**src/rtl/aes_spi_pkg.sv**
```systemverilog
// Shared definitions for the AES SPI host-side loader and the master-side code.
package aes_spi_pkg;

  localparam int BLOCK_W         = 128;
  localparam int WORD_W          = 32;
  localparam int WORDS_PER_BLOCK = BLOCK_W / WORD_W;
  localparam int DEFAULT_TIMEOUT = 1024;

  typedef enum logic [1:0] {
    COLLECT,
    KICK,
    WAIT,
    DRAIN
  } loader_state_e;

endpackage

```
**src/rtl/aes_word_unpacker.sv**
```systemverilog
// Holds a 128-bit result and presents it as four 32-bit words, MSW first.
module aes_word_unpacker
  import aes_spi_pkg::*;
(
  input  logic               clk,
  input  logic               rst_n,
  input  logic               load,
  input  logic [BLOCK_W-1:0] load_data,
  input  logic               shift,
  output logic [WORD_W-1:0]  word,
  output logic               last
);

  logic [BLOCK_W-1:0] shreg_q, shreg_d;
  logic [1:0]         cnt_q, cnt_d;

  always_comb begin
    shreg_d = shreg_q;
    cnt_d   = cnt_q;
    if (load) begin
      shreg_d = load_data;
      cnt_d   = 2'd0;
    end else if (shift) begin
      shreg_d = {shreg_q[BLOCK_W-WORD_W-1:0], {WORD_W{1'b0}}};
      cnt_d   = cnt_q + 2'd1;
    end
  end

  always_ff @(posedge clk or negedge rst_n) begin
    if (!rst_n) begin
      shreg_q <= '0;
      cnt_q   <= 2'd0;
    end else begin
      shreg_q <= shreg_d;
      cnt_q   <= cnt_d;
    end
  end

  assign word = shreg_q[BLOCK_W-1 -: WORD_W];
  assign last = (cnt_q == 2'd3);

endmodule

```
**src/rtl/aes_spi_host_loader.sv**
```systemverilog
// Host-side front end for the AES SPI master: packs block+key from a word stream,
// runs one master transaction and streams the 128-bit result back out.
module aes_spi_host_loader
  import aes_spi_pkg::*;
#(
  parameter int Nk      = 4,
  parameter int TIMEOUT = DEFAULT_TIMEOUT
) (
  input  logic                 clk,
  input  logic                 rst_n,
  input  logic                 in_valid,
  output logic                 in_ready,
  input  logic [WORD_W-1:0]    in_word,
  input  logic                 in_decrypt,
  output logic                 m_rst,
  output logic                 m_sel_enc,
  output logic                 m_sel_dec,
  output logic [BLOCK_W-1:0]   m_data,
  output logic [Nk*WORD_W-1:0] m_key,
  input  logic                 m_done,
  input  logic [BLOCK_W-1:0]   m_result,
  output logic                 out_valid,
  input  logic                 out_ready,
  output logic [WORD_W-1:0]    out_word,
  output logic                 busy,
  output logic                 err_timeout
);

  localparam int KEY_W = Nk * WORD_W;
  localparam int CNT_W = $clog2(WORDS_PER_BLOCK + Nk);
  localparam int TMR_W = $clog2(TIMEOUT);
  localparam logic [CNT_W-1:0] LAST_CNT = CNT_W'(WORDS_PER_BLOCK - 1 + Nk);
  localparam logic [TMR_W-1:0] TMR_LAST = TMR_W'(TIMEOUT - 1);

  loader_state_e      state_q, state_d;
  logic [CNT_W-1:0]   cnt_q, cnt_d;
  logic [TMR_W-1:0]   timer_q, timer_d;
  logic               mode_q, mode_d;
  logic [BLOCK_W-1:0] m_data_q, m_data_d;
  logic [KEY_W-1:0]   m_key_q, m_key_d;
  logic               m_rst_q, m_rst_d;
  logic               sel_enc_q, sel_enc_d;
  logic               sel_dec_q, sel_dec_d;
  logic               in_ready_q, in_ready_d;
  logic               out_valid_q, out_valid_d;
  logic               busy_q, busy_d;
  logic               err_q, err_d;
  logic               res_load, res_shift, res_last;

  always_comb begin
    state_d     = state_q;
    cnt_d       = cnt_q;
    timer_d     = timer_q;
    mode_d      = mode_q;
    m_data_d    = m_data_q;
    m_key_d     = m_key_q;
    m_rst_d     = m_rst_q;
    sel_enc_d   = sel_enc_q;
    sel_dec_d   = sel_dec_q;
    in_ready_d  = in_ready_q;
    out_valid_d = out_valid_q;
    err_d       = 1'b0;
    res_load    = 1'b0;
    res_shift   = 1'b0;

    case (state_q)
      COLLECT: begin
        in_ready_d = 1'b1;
        m_rst_d    = 1'b0;
        if (in_valid && in_ready_q) begin
          for (int i = 0; i < WORDS_PER_BLOCK; i++) begin
            if (cnt_q == CNT_W'(i)) m_data_d[BLOCK_W-1-WORD_W*i -: WORD_W] = in_word;
          end
          for (int i = 0; i < Nk; i++) begin
            if (cnt_q == CNT_W'(WORDS_PER_BLOCK + i)) m_key_d[KEY_W-1-WORD_W*i -: WORD_W] = in_word;
          end
          if (cnt_q == '0) mode_d = in_decrypt;
          if (cnt_q == LAST_CNT) begin
            // Selects go out together with the reset pulse; the master samples them while in reset.
            cnt_d      = '0;
            in_ready_d = 1'b0;
            m_rst_d    = 1'b1;
            sel_enc_d  = mode_q;
            sel_dec_d  = ~mode_q;
            timer_d    = '0;
            state_d    = KICK;
          end else begin
            cnt_d = cnt_q + CNT_W'(1);
          end
        end
      end

      KICK: begin
        m_rst_d = 1'b0;
        timer_d = '0;
        state_d = WAIT;
      end

      WAIT: begin
        timer_d = timer_q + TMR_W'(1);
        // Done may still be left over from the previous run during the first WAIT cycle.
        if (m_done && (timer_q != '0)) begin
          res_load    = 1'b1;
          out_valid_d = 1'b1;
          state_d     = DRAIN;
        end else if (timer_d == TMR_LAST) begin
          err_d      = 1'b1;
          sel_enc_d  = 1'b1;
          sel_dec_d  = 1'b1;
          cnt_d      = '0;
          in_ready_d = 1'b1;
          state_d    = COLLECT;
        end
      end

      DRAIN: begin
        if (out_ready && out_valid_q) begin
          res_shift = 1'b1;
          if (res_last) begin
            out_valid_d = 1'b0;
            sel_enc_d   = 1'b1;
            sel_dec_d   = 1'b1;
            cnt_d       = '0;
            in_ready_d  = 1'b1;
            state_d     = COLLECT;
          end
        end
      end

      default: state_d = COLLECT;
    endcase

    busy_d = (state_d != COLLECT);
  end

  always_ff @(posedge clk or negedge rst_n) begin
    if (!rst_n) begin
      state_q     <= COLLECT;
      cnt_q       <= '0;
      timer_q     <= '0;
      mode_q      <= 1'b0;
      m_data_q    <= '0;
      m_key_q     <= '0;
      m_rst_q     <= 1'b1;
      sel_enc_q   <= 1'b1;
      sel_dec_q   <= 1'b1;
      in_ready_q  <= 1'b0;
      out_valid_q <= 1'b0;
      busy_q      <= 1'b0;
      err_q       <= 1'b0;
    end else begin
      state_q     <= state_d;
      cnt_q       <= cnt_d;
      timer_q     <= timer_d;
      mode_q      <= mode_d;
      m_data_q    <= m_data_d;
      m_key_q     <= m_key_d;
      m_rst_q     <= m_rst_d;
      sel_enc_q   <= sel_enc_d;
      sel_dec_q   <= sel_dec_d;
      in_ready_q  <= in_ready_d;
      out_valid_q <= out_valid_d;
      busy_q      <= busy_d;
      err_q       <= err_d;
    end
  end

  aes_word_unpacker u_unpacker (
    .clk       (clk),
    .rst_n     (rst_n),
    .load      (res_load),
    .load_data (m_result),
    .shift     (res_shift),
    .word      (out_word),
    .last      (res_last)
  );

  assign in_ready    = in_ready_q;
  assign m_rst       = m_rst_q;
  assign m_sel_enc   = sel_enc_q;
  assign m_sel_dec   = sel_dec_q;
  assign m_data      = m_data_q;
  assign m_key       = m_key_q;
  assign out_valid   = out_valid_q;
  assign busy        = busy_q;
  assign err_timeout = err_q;

endmodule
```
**config.mk**
```make
export PLATFORM = asap7
export DESIGN_NAME = aes_spi_host_loader
export DESIGN_NICKNAME = d
export VERILOG_FILES = /design/src/rtl/aes_spi_pkg.sv /design/src/rtl/aes_word_unpacker.sv /design/src/rtl/aes_spi_host_loader.sv
export SDC_FILE = /design/constraint.sdc
export NUM_CORES = 1
export LEC_CHECK = 0
export BUFFER_PORTS_ARGS = -buffer_cell BUFx4_ASAP7_75t_R
export CELL_PAD_IN_SITES_DETAIL_PLACEMENT = 2
export CELL_PAD_IN_SITES_GLOBAL_PLACEMENT = 2
export CORE_UTILIZATION = 37
export CORNER = BC
export CTS_CLUSTER_SIZE = 24
export DETAILED_ROUTE_END_ITERATION = 12
export PLACE_DENSITY_LB_ADDON = 0.25
export SYNTH_ARGS = -nofsm -noshare
export SYNTH_HDL_FRONTEND = slang
export SYNTH_HIERARCHICAL = 1
export SYNTH_MINIMUM_KEEP_SIZE = 0
export SYNTH_SLANG_ARGS = --single-unit
```
**constraint.sdc**
```tcl
# times in ps, capacitances in fF
create_clock -name clk -period 280 [get_ports clk]
set_input_delay 84 -clock clk [delete_from_list [all_inputs] [get_ports clk]]
set_output_delay 84 -clock clk [all_outputs]
set_load 5 [all_outputs]
```
==> summary.txt, run 1 <==
Status
  – Status: complete, no violations

Timing
  – Fmax: 3770 MHz
  – Crit share post-route: 94.6%
  – Clock Skews: 10.5 ps
  – Tightest Pin Transition: 152 ps
  – Setup violators final: 0
  – Fin Setup TNS: 0 ps
  – Rel. slew slack: 52.4%
  – Final Hold Viols: 0
  – Fin. max-slew vios: 0
  – RSZ-0062 raised after global routing: no
  – Minimum clock period: 265 ps

Synth
  – Netlist Area Pre-Place: 279 um2
  – Register area share after synthesis: 55.6%
  – Synthesized area per cell: 0.146 um2
  – Distinct cells, synth: 38
  – Adder-cell share of the synthesized area: 0%
  – Xor/xnor share of the synthesized area: 0.178%
  – Synth Flop Type: DFFASRHQNx1
  – Top post-synthesis cells by area: DFFASRHQNx1 56%, AO21x1 9.7%, INVx1 5.8%
  – Compound-Gate Fraction of Synth Area: 20.7%
  – Number of synthesis warnings: 33
  – Cell taking the most area after synthesis: DFFASRHQNx1
  – Top-area cell type share of the netlist area: 55.6%
  – #FFs+latches synth: 409
  – Gate Count Post-Synth: 1905
  – Asr flop ratio synth: 100%
  – Simple logic cell fraction of the synthesized area: 12.3%
  – Combinational family with the most area after synthesis: compound AO/OA/AOI/OAI gates

Placed design
  – Post-DP HPWL: 6.30 mm
  – Port Buf Inserts: 460
  – Placed inst area: 344 um2
  – GPL Wtd Cong: 0.568

Clocking
  – Clock buffer count from CTS: 24
  – Postcts setup bufs: 0
  – Clk sink count: 409
  – CTS resizes: 0
  – Hold-fix buffers at CTS: 0
  – Max H-tree Level: 1
  – Clk pin slew, worst setup/hold paths: 17 ps
  – Maximum buffer depth of the clock tree: 3
  – CTS tree: built
  – Root Driver: BUFx8
  – Worst-Skew Late Latency: 75 ps

Floorplan
  – Row Count: 101
  – Die Area: 867 um2
  – Starting Density: 37.3%
  – Die Wd: 29.4 um
  – Top Ports: 461
  – Core area: 747 um2
  – Die H: 29.4 um

Cells and area
  – Inserted Diodes: 0
  – Share of layout cells above drive strength 1: 29.9%
  – Nets: 2875
  – Final instance area: 355 um2
  – # fillers: 4808
  – Area Growth Syn to Fin: 27.2%

Worst setup path
  – Critical Path End Type: output pin
  – Crit start category: flop
  – Worst reg2reg path depth: 6
  – CP Class: flop to output pin
  – CP max-delay cell: DFFASRHQNx1
  – CP required: 196 ps
  – Crit path cell chain: INVx2 -> BUFx4
  – Reg2Reg Capture Point: m_data[80]
  – Worst r2r src: state_q[0]
  – Slowest stage delay, CP: 60 ps
  – Worst Path Arrival: 181 ps
  – R2r setup slk: 29 ps
  – CP max FO: 6

Job
  – Max-Cap Viols: 0

Drt
  – Wire per inst: 2.84 um
  – 1st-pass router iterations: 4
  – Initial drt markers: 532
  – # DRC: 0
  – Drt total wl: 8.45 mm
  – Routed Antenna Nets: 0
  – Vias per cell: 6.97
  – Vias: 20800

Pwr
  – Leakage: 184 nW
  – Maximum vdd drop: 11.0 mV
  – Pwr dens: 34100 nW/um2

Min path
  – Hold Crit Class: primary input to async pin

GRT
  – Gr usage total: 11.4%
  – GRT Residual Overflow: 0
  – Largest net degree at the start of global routing: 52
  – Vias in the first global route: 20100
  – Global-route wire length before repair: 12.3 mm
-- per-layer routing --
| layer | vias up | GRT usage, % | wire length [um] |
|---|---|---|---|
| M7 | - | 0 | 0 |
| M6 | 0 | 0 | 5 |
| M5 | 6 | 2.86 | 374 |
| M4 | 302 | 4.65 | 940 |
| M3 | 1221 | 23.1 | 4020 |
| M2 | 12000 | 25.6 | 3110 |
| M1 | 7204 | - | - |
-- report_power, final --
group          switching, mW  leakage [nW]  internal, mW
clock network          0.823          10.2          1.01
logic                   3.12           125          2.98
registers              0.646          48.2          3.52
-- how the worst max path moves through the flow --
stage	slack (ps)	startpoint	cells after the start	endpoint
finish	15	in_ready	2	in_ready
global route	7	in_ready	2	in_ready
CTS	12	in_ready	2	in_ready
detailed placement	14	in_valid	7	m_key[61]
global placement	16	in_valid	7	m_key[60]
floorplan	51	in_valid	7	m_key[35]
-- layout make-up --
| cell class | instances | area [um2] | share of cell area [%] |
|---|---|---|---|
| Multi-Input combinational cell | 965 | 92.8 | 26.2 |
| Inverter | 373 | 16.4 | 4.63 |
| Tie cell | 409 | 17.9 | 5.05 |
| Clock buffer | 38 | 9.94 | 2.80 |
| Clock inverter | 6 | 0.773 | 0.218 |
| Timing Repair Buffer | 527 | 54.3 | 15.3 |
| Sequential cell | 409 | 155 | 43.7 |
| Tap cell | 253 | 7.38 | 2.08 |
-- critical path, delay by kind of cell, from the launching register on --
| family | cells | cell delay (ps) |
|---|---|---|
| flops | 1 | 60 |
| buf+inv | 2 | 45 |
-- per-stage QoR --
step	setup WS [ps]	std cells	power, mW	utilization, %	hold slack, ps
finish	15.0	2980	12.1	47.5	9.55
global route	6.78	2980	12.5	47.5	5.45
CTS	11.7	2980	12.2	47.5	5.71
detailed placement	13.9	2936	10.3	46.1	40.4
global placement	16.3	2936	10.2	46.1	37.8
floorplan	50.7	2312	8.70	-	37.3
-- sequential cells by signal, summed over array words and instances, names as in the netlist --
name                count
m_rst                   1
m_sel_dec               1
in_ready                1
out_valid               1
u_unpacker/cnt_q        2
state_q                 2
cnt_q                   3
mode_q                  1
err_timeout             1
timer_q                10
busy                    1
u_unpacker/shreg_q    128
m_data                128
m_sel_enc               1
m_key                 128
-- synth_stat cells (6+ instances only) --
master and number:
OA21x2 103, OR4x1 6, OR3x1 10, AND3x1 38, OAI21x1 9, INVx1 369, OA211x2 96, AO21x2 20
BUFx6f 8, AO21x1 308, BUFx3 32, BUFx12f 11, DFFASRHQNx1 409, AO22x1 32, AND2x2 8, NOR2x1 166
NAND2x1 135, BUFx2 102
-- cell families after synthesis --
| family | Yosys count |
|---|---|
| compound gates | 580 |
| xor+xnor | 3 |
| flops | 409 |
| simple gates | 382 |
| buf+inv | 529 |
| other cells | 2 |
-- cell usage in the layout, fill, tap and decap left out, types with 24 or more instances in the layout --
master,count
TIEHIx1,409
BUFx3,43
AO21x1,308
INVx1,369
DFFASRHQNx1,409
AND3x1,37
OA211x2,96
BUFx4,459
NOR2x1,165
NAND2x1,135
BUFx6f,24
AO22x1,32
OA21x2,103
No activity file was read; power rests on OpenSTA's default activity.
==> run 2, diff against run 1 <==
Settings changed: BUFFER_PORTS_ARGS -buffer_cell BUFx4_ASAP7_75t_R to -buffer_cell BUFx2_ASAP7_75t_R, SLEW_MARGIN set to 20.
==> summary.txt, run 2 (synthesis gave the netlist of run 1 again) <==
Worst setup path
  – CP max-delay cell: DFFASRHQNx1
  – R2r setup slk: 30 ps (about the same)
  – Number of buffers and inverters on the critical path: 2 (unchanged)
  – CP Class: flop to output pin
  – Crit. path cell count: 2 (unchanged)
  – Worst Path Arrival: 175 ps (-6 ps)
  – CP max FO: 6 (unchanged)
  – Crit path cell chain: INVx2 -> BUFx2
  – Crit start category: flop
  – CP required: 196 ps (about the same)
  – Worst r2r src: state_q[1]
  – Critical Path End Type: output pin
  – Worst reg2reg path depth: 6 (unchanged)
  – Slowest stage delay, CP: 60 ps (about the same)
  – Critical Path Start: in_ready
  – CP top delay family: flip-flops

Drt
  – Drt total wl: 8.31 mm (-1.7%)
  – Initial drt markers: 583 (+9.6%)
  – 1st-pass router iterations: 4 (unchanged)
  – Wire per inst: 2.79 um (-1.5%)
  – # DRC: 0 (unchanged)
  – Routed Antenna Nets: 0 (unchanged)
  – Vias: 20600 (-0.65%)
  – Vias per cell: 6.94 (-0.51%)

Placed design
  – Post-DP HPWL: 6.18 mm (-1.8%)
  – GPL Wtd Cong: 0.562 (-1.0%)
  – Port Buf Inserts: 460 (unchanged)

Cells and area
  – Inserted Diodes: 0 (unchanged)
  – Share of layout cells above drive strength 1: 29.8% (-0.10 points)
  – Commonest non-fill, non-tap cell in the layout: BUFx2
  – Most frequent cells in the layout: 460 x BUFx2, 409 x DFFASRHQNx1, 409 x TIEHIx1
  – Area Growth Syn to Fin: 22.1%
  – Nets: 2874 (-0.035%)
  – Final Util: 45.6% (-1.9 points)

Floorplan
  – Row Count: 101 (unchanged)
  – Die H: 29.4 um (unchanged)
  – Core area: 747 um2 (unchanged)
  – Die Area: 867 um2 (unchanged)
  – Top Ports: 461 (unchanged)
  – Die Wd: 29.4 um (unchanged)
  – Starting Density: 37.3% (unchanged)

Clocking
  – Root Driver: BUFx8
  – Maximum buffer depth of the clock tree: 3 (unchanged)
  – CTS resizes: 0 (unchanged)
  – Hold-fix buffers at CTS: 0 (unchanged)
  – CTS tree: built
  – Clk sink count: 409 (unchanged)
  – Postcts setup bufs: 0 (unchanged)
  – Clock buffer count from CTS: 22 (-8.3%)
  – Max H-tree Level: 1 (unchanged)
  – Worst-Skew Late Latency: 75 ps (about the same)
  – Clk pin slew, worst setup/hold paths: 16 ps (about the same)

Pwr
  – Switch Pwr: 4.55 mW (-0.74%)
  – Net Sw Frac: 39.4% (+1.6 points)
  – Pwr dens: 33900 nW/um2 (-0.68%)
  – Power share of the sequential group: 36.1% (+1.6 points)
  – Maximum vdd drop: 12.3 mV (+12%)
  – P_int: 6.98 mW (-7.1%)
  – Clk pwr share: 14.8% (-0.3 points)
  – Leakage: 164 nW (-11%)
  – Comb power frac: 49.1% (-1.3 points)

Timing
  – Rel. slew slack: 44.2% (-8.2 points)
  – Crit share post-route: 92.5% (-2.1 points)
  – Fin Setup TNS: 0 ps (unchanged)
  – Minimum clock period: 259 ps (-5.91 ps)
  – Fmax: 3860 MHz (+2.3%)
  – Setup violators final: 0 (unchanged)
  – Final Hold Viols: 0 (unchanged)
  – RSZ-0062 raised after global routing: no
  – Fin. max-slew vios: 0 (unchanged)
  – Clock Skews: 10.3 ps (-0.251 ps)
  – Tightest Pin Transition: 178 ps (+26.2 ps)

GRT
  – Vias in the first global route: 19800 (-1.5%)
  – GRT Residual Overflow: 0 (unchanged)
  – Largest net degree at the start of global routing: 55 (+5.8%)
  – Global-route wire length before repair: 12.1 mm (-1.2%)
  – Gr usage total: 11.2% (-0.18 points)

Status
  – Status: complete, no violations

Min path
  – Hold Crit Class: primary input to async pin

Job
  – Max-Cap Viols: 0 (unchanged)
## run 2: changes by cell type in the layout (fill, tap and decap cells not counted), sizes merged
cell and change:
BUF -2, INV -2
## run 2: area by class of cell
| type | instances | area [um2] |
|---|---|---|
| timing repair buffer | 528 | 41.1 |
| inverter | 373 | 16.4 |
| clock buffer | 35 | 9.11 |
| tap | 253 | 7.38 |
| clock inverter | 4 | 0.554 |
| sequential | 409 | 155 |
| tie | 409 | 17.9 |
| multi-input combinational | 965 | 92.8 |
| fill | 4852 | 406 |
## run 2: layer usage
metal / track usage, % / wire (um) / up-vias
M1: - / - / 7198
M2: 25.7 / 3110 / 11900
M3: 22.7 / 3980 / 1214
M4: 4.17 / 891 / 290
M5: 2.61 / 337 / 2
M6: 0 / 0 / 0
M7: 0 / 0 / -
## run 2: worst reg2reg max path, stage by stage, from the launching register on
cell and delay (ps):
DFFASRHQNx1 63, NOR2x1 23, AND3x4 41, BUFx6f 56, NAND2x1 18, OA211x2 21
AO21x1 11
## run 2: final timing paths
| path | end |
|---|---|
| min in group clk | u_unpacker/shreg_q[83] |
| worst max-delay path | in_ready |
| max in group asynchronous | m_data[87] |
| worst max register to register | u_unpacker/shreg_q[110] |
| worst min-delay path | m_key[84] |
| worst min register to register | m_sel_enc |
## run 2: stage by stage
stage	hold WS [ps]	power (mW)	area, um2	cells	setup WS [ps]
3_3_place_gp	37.8	9.80	331	2937	20.0
5_1_grt	8.09	11.9	340	2976	11.0
2_1_floorplan	37.3	8.70	296	2312	50.7
4_1_cts	5.84	11.6	340	2976	17.3
6_report	12.5	11.5	340	2976	20.9
3_5_place_dp	40.1	9.89	331	2937	16.9
## run 2: power by group through the flow
| stage | Clock (mW) | Combinational (mW) | Sequential [mW] |
|---|---|---|---|
| 2_1_floorplan | 0 | 4.60 | 4.10 |
| 3_3_place_gp | 0 | 5.60 | 4.20 |
| 3_5_place_dp | 0 | 5.68 | 4.21 |
| 4_1_cts | 1.72 | 5.70 | 4.17 |
| 5_1_grt | 1.78 | 5.90 | 4.22 |
| 6_report | 1.70 | 5.67 | 4.16 |
==> run 3, diff against run 2 <==
Settings changed: PLACE_DENSITY_LB_ADDON 0.25 to 0.2.
==> summary.txt, run 3 (synthesis gave the netlist of run 1 again) <==
Floorplan
  – Starting Density: 37.3% (unchanged)
  – Top Ports: 461 (unchanged)
  – Die Area: 867 um2 (unchanged)
  – Core area: 747 um2 (unchanged)
  – Row Count: 101 (unchanged)
  – Die Wd: 29.4 um (unchanged)
  – Die H: 29.4 um (unchanged)

Cells and area
  – Final instance area: 339 um2 (-0.26%)
  – Area of the multi-input gates: 92.8 um2 (about the same)
  – Sequential cell area: 155 um2 (unchanged)
  – Fin cells: 2974 (-0.067%)
  – Area Growth Syn to Fin: 21.8%
  – # fillers: 4863 (+0.23%)
  – Final Util: 45.5% (-0.12 points)
  – Share of layout cells above drive strength 1: 29.8% (about the same)
  – Nets: 2871 (-0.10%)
  – Most frequent cells in the layout: 465 x BUFx2, 409 x DFFASRHQNx1, 409 x TIEHIx1
  – Inserted Diodes: 0 (unchanged)
  – Commonest non-fill, non-tap cell in the layout: BUFx2

Timing
  – Rel. slew slack: 51.5% (+7.3 points)
  – Minimum clock period: 262 ps (+2.68 ps)
  – Setup WS post-layout: 18.3 ps (-2.68 ps)
  – Fin Setup TNS: 0 ps (unchanged)
  – Crit share post-route: 93.5% (+0.96 points)
  – Clock Skews: 14.9 ps (+4.69 ps)
  – Setup violators final: 0 (unchanged)
  – RSZ-0062 raised after global routing: no
  – Fmax: 3820 MHz (-1.0%)
  – Final Hold Viols: 0 (unchanged)
  – Fin. max-slew vios: 0 (unchanged)
  – Tightest Pin Transition: 155 ps (-23.2 ps)
  – Fin Hold WS: 7.75 ps (-4.78 ps)

Worst setup path
  – Critical Path Start: in_ready
  – Worst Path Arrival: 178 ps (+3 ps)
  – CP required: 196 ps (about the same)
  – Crit. path cell count: 2 (unchanged)
  – Worst r2r src: cnt_q[2]
  – Slowest stage delay, CP: 59 ps (about the same)
  – CP max-delay cell: DFFASRHQNx1
  – CP top delay family: flip-flops
  – Critical Path End Type: output pin
  – Reg2Reg Capture Point: m_data[20]
  – Number of buffers and inverters on the critical path: 2 (unchanged)
  – Worst reg2reg path depth: 4 (-2)
  – CP Class: flop to output pin
  – Crit start category: flop
  – Crit path cell chain: INVx2 -> BUFx2
  – Worst setup path endpoint: in_ready
  – R2r setup slk: 27 ps (-3 ps)
  – CP max FO: 6 (unchanged)

Clocking
  – CTS resizes: 0 (unchanged)
  – Clk pin slew, worst setup/hold paths: 16 ps (about the same)
  – Max H-tree Level: 1 (unchanged)
  – Clock buffer count from CTS: 23 (+4.5%)
  – Maximum buffer depth of the clock tree: 3 (unchanged)
  – Worst-Skew Late Latency: 79 ps (+4 ps)
  – Postcts setup bufs: 0 (unchanged)
  – Root Driver: BUFx8
  – Hold-fix buffers at CTS: 0 (unchanged)
  – CTS tree: built
  – Clk sink count: 409 (unchanged)

GRT
  – Vias in the first global route: 20200 (+2.0%)
  – Gr usage total: 11.3% (+0.056 points)
  – GRT Residual Overflow: 0 (unchanged)
  – Largest net degree at the start of global routing: 55 (unchanged)
  – Global-route wire length before repair: 12.2 mm (+0.38%)

Pwr
  – Leakage: 163 nW (-0.27%)
  – Pwr dens: 33700 nW/um2 (-0.59%)
  – Total power: 11.4 mW (-0.85%)
  – Maximum vdd drop: 12.2 mV (-1.3%)

Placed design
  – GPL Wtd Cong: 0.559 (-0.50%)
  – Post-DP HPWL: 6.19 mm (+0.12%)
  – Placed inst area: 331 um2 (about the same)
  – Port Buf Inserts: 460 (unchanged)
  – Post-place setup slack: 13.6 ps (-3.32 ps)
  – Placed Cells incl. Taps: 2933 (-0.14%)

Drt
  – Wire per inst: 2.80 um (+0.12%)
  – Initial drt markers: 540 (-7.4%)
  – WL M4: 749 um (-16%)
  – Routed Antenna Nets: 0 (unchanged)
  – Top Layer Used: M5
  – # DRC: 0 (unchanged)
  – Vias: 20700 (+0.19%)
  – Vias per cell: 6.95 (+0.26%)
  – Drt total wl: 8.32 mm (about the same)
  – M3 WL: 4.06 mm (+2.0%)
  – 1st-pass router iterations: 4 (unchanged)
  – M2 wire length: 3.14 mm (+1.1%)

Min path
  – Hold Crit Class: primary input to async pin

Job
  – Max-Cap Viols: 0 (unchanged)

Status
  – Status: complete, no violations
## run 3: cell types whose count changed in the layout (fill, tap and decap cells not counted), sizes merged
cell,change
BUF,-6
CKINVDC,-1
INV,+5
## run 3: worst reg2reg max path, stage by stage, from the launching register on
cell and delay [ps]:
DFFASRHQNx1 66, AND3x2 39, BUFx3 38, AO21x1 67, OA21x2 17
## run 3: per-layer routing
metal,up-vias,global-route usage (%)
M2,12000,25.8
M6,0,0
M5,0,2.95
M3,1197,23.4
M7,-,0
M1,7194,-
M4,299,3.19
## run 3: layout make-up
cell class | count | share of cell area (%)
Clock buffer | 33 | 2.41
Clock inverter | 8 | 0.185
Inverter | 373 | 4.83
Multi-Input combinational cell | 965 | 27.4
Sequential cell | 409 | 45.7
Tap cell | 253 | 2.17
Tie cell | 409 | 5.27
Timing Repair Buffer | 524 | 12.1
## run 3: worst min path at each step
stage | start | cells past startpoint | endpoint
floorplan | mode_q | 1 | m_sel_enc
global placement | mode_q | 1 | m_sel_enc
detailed placement | mode_q | 1 | m_sel_enc
CTS | rst_n | 1 | m_data[78]
global route | rst_n | 1 | m_data[78]
finish | rst_n | 1 | m_data[78]
## run 3: where the power goes
part	total, mW	internal [mW]	switching [mW]
Combinational	5.66	2.54	3.11
Clock	1.62	0.827	0.794
Sequential	4.16	3.52	0.635
Total	11.4	6.89	4.54
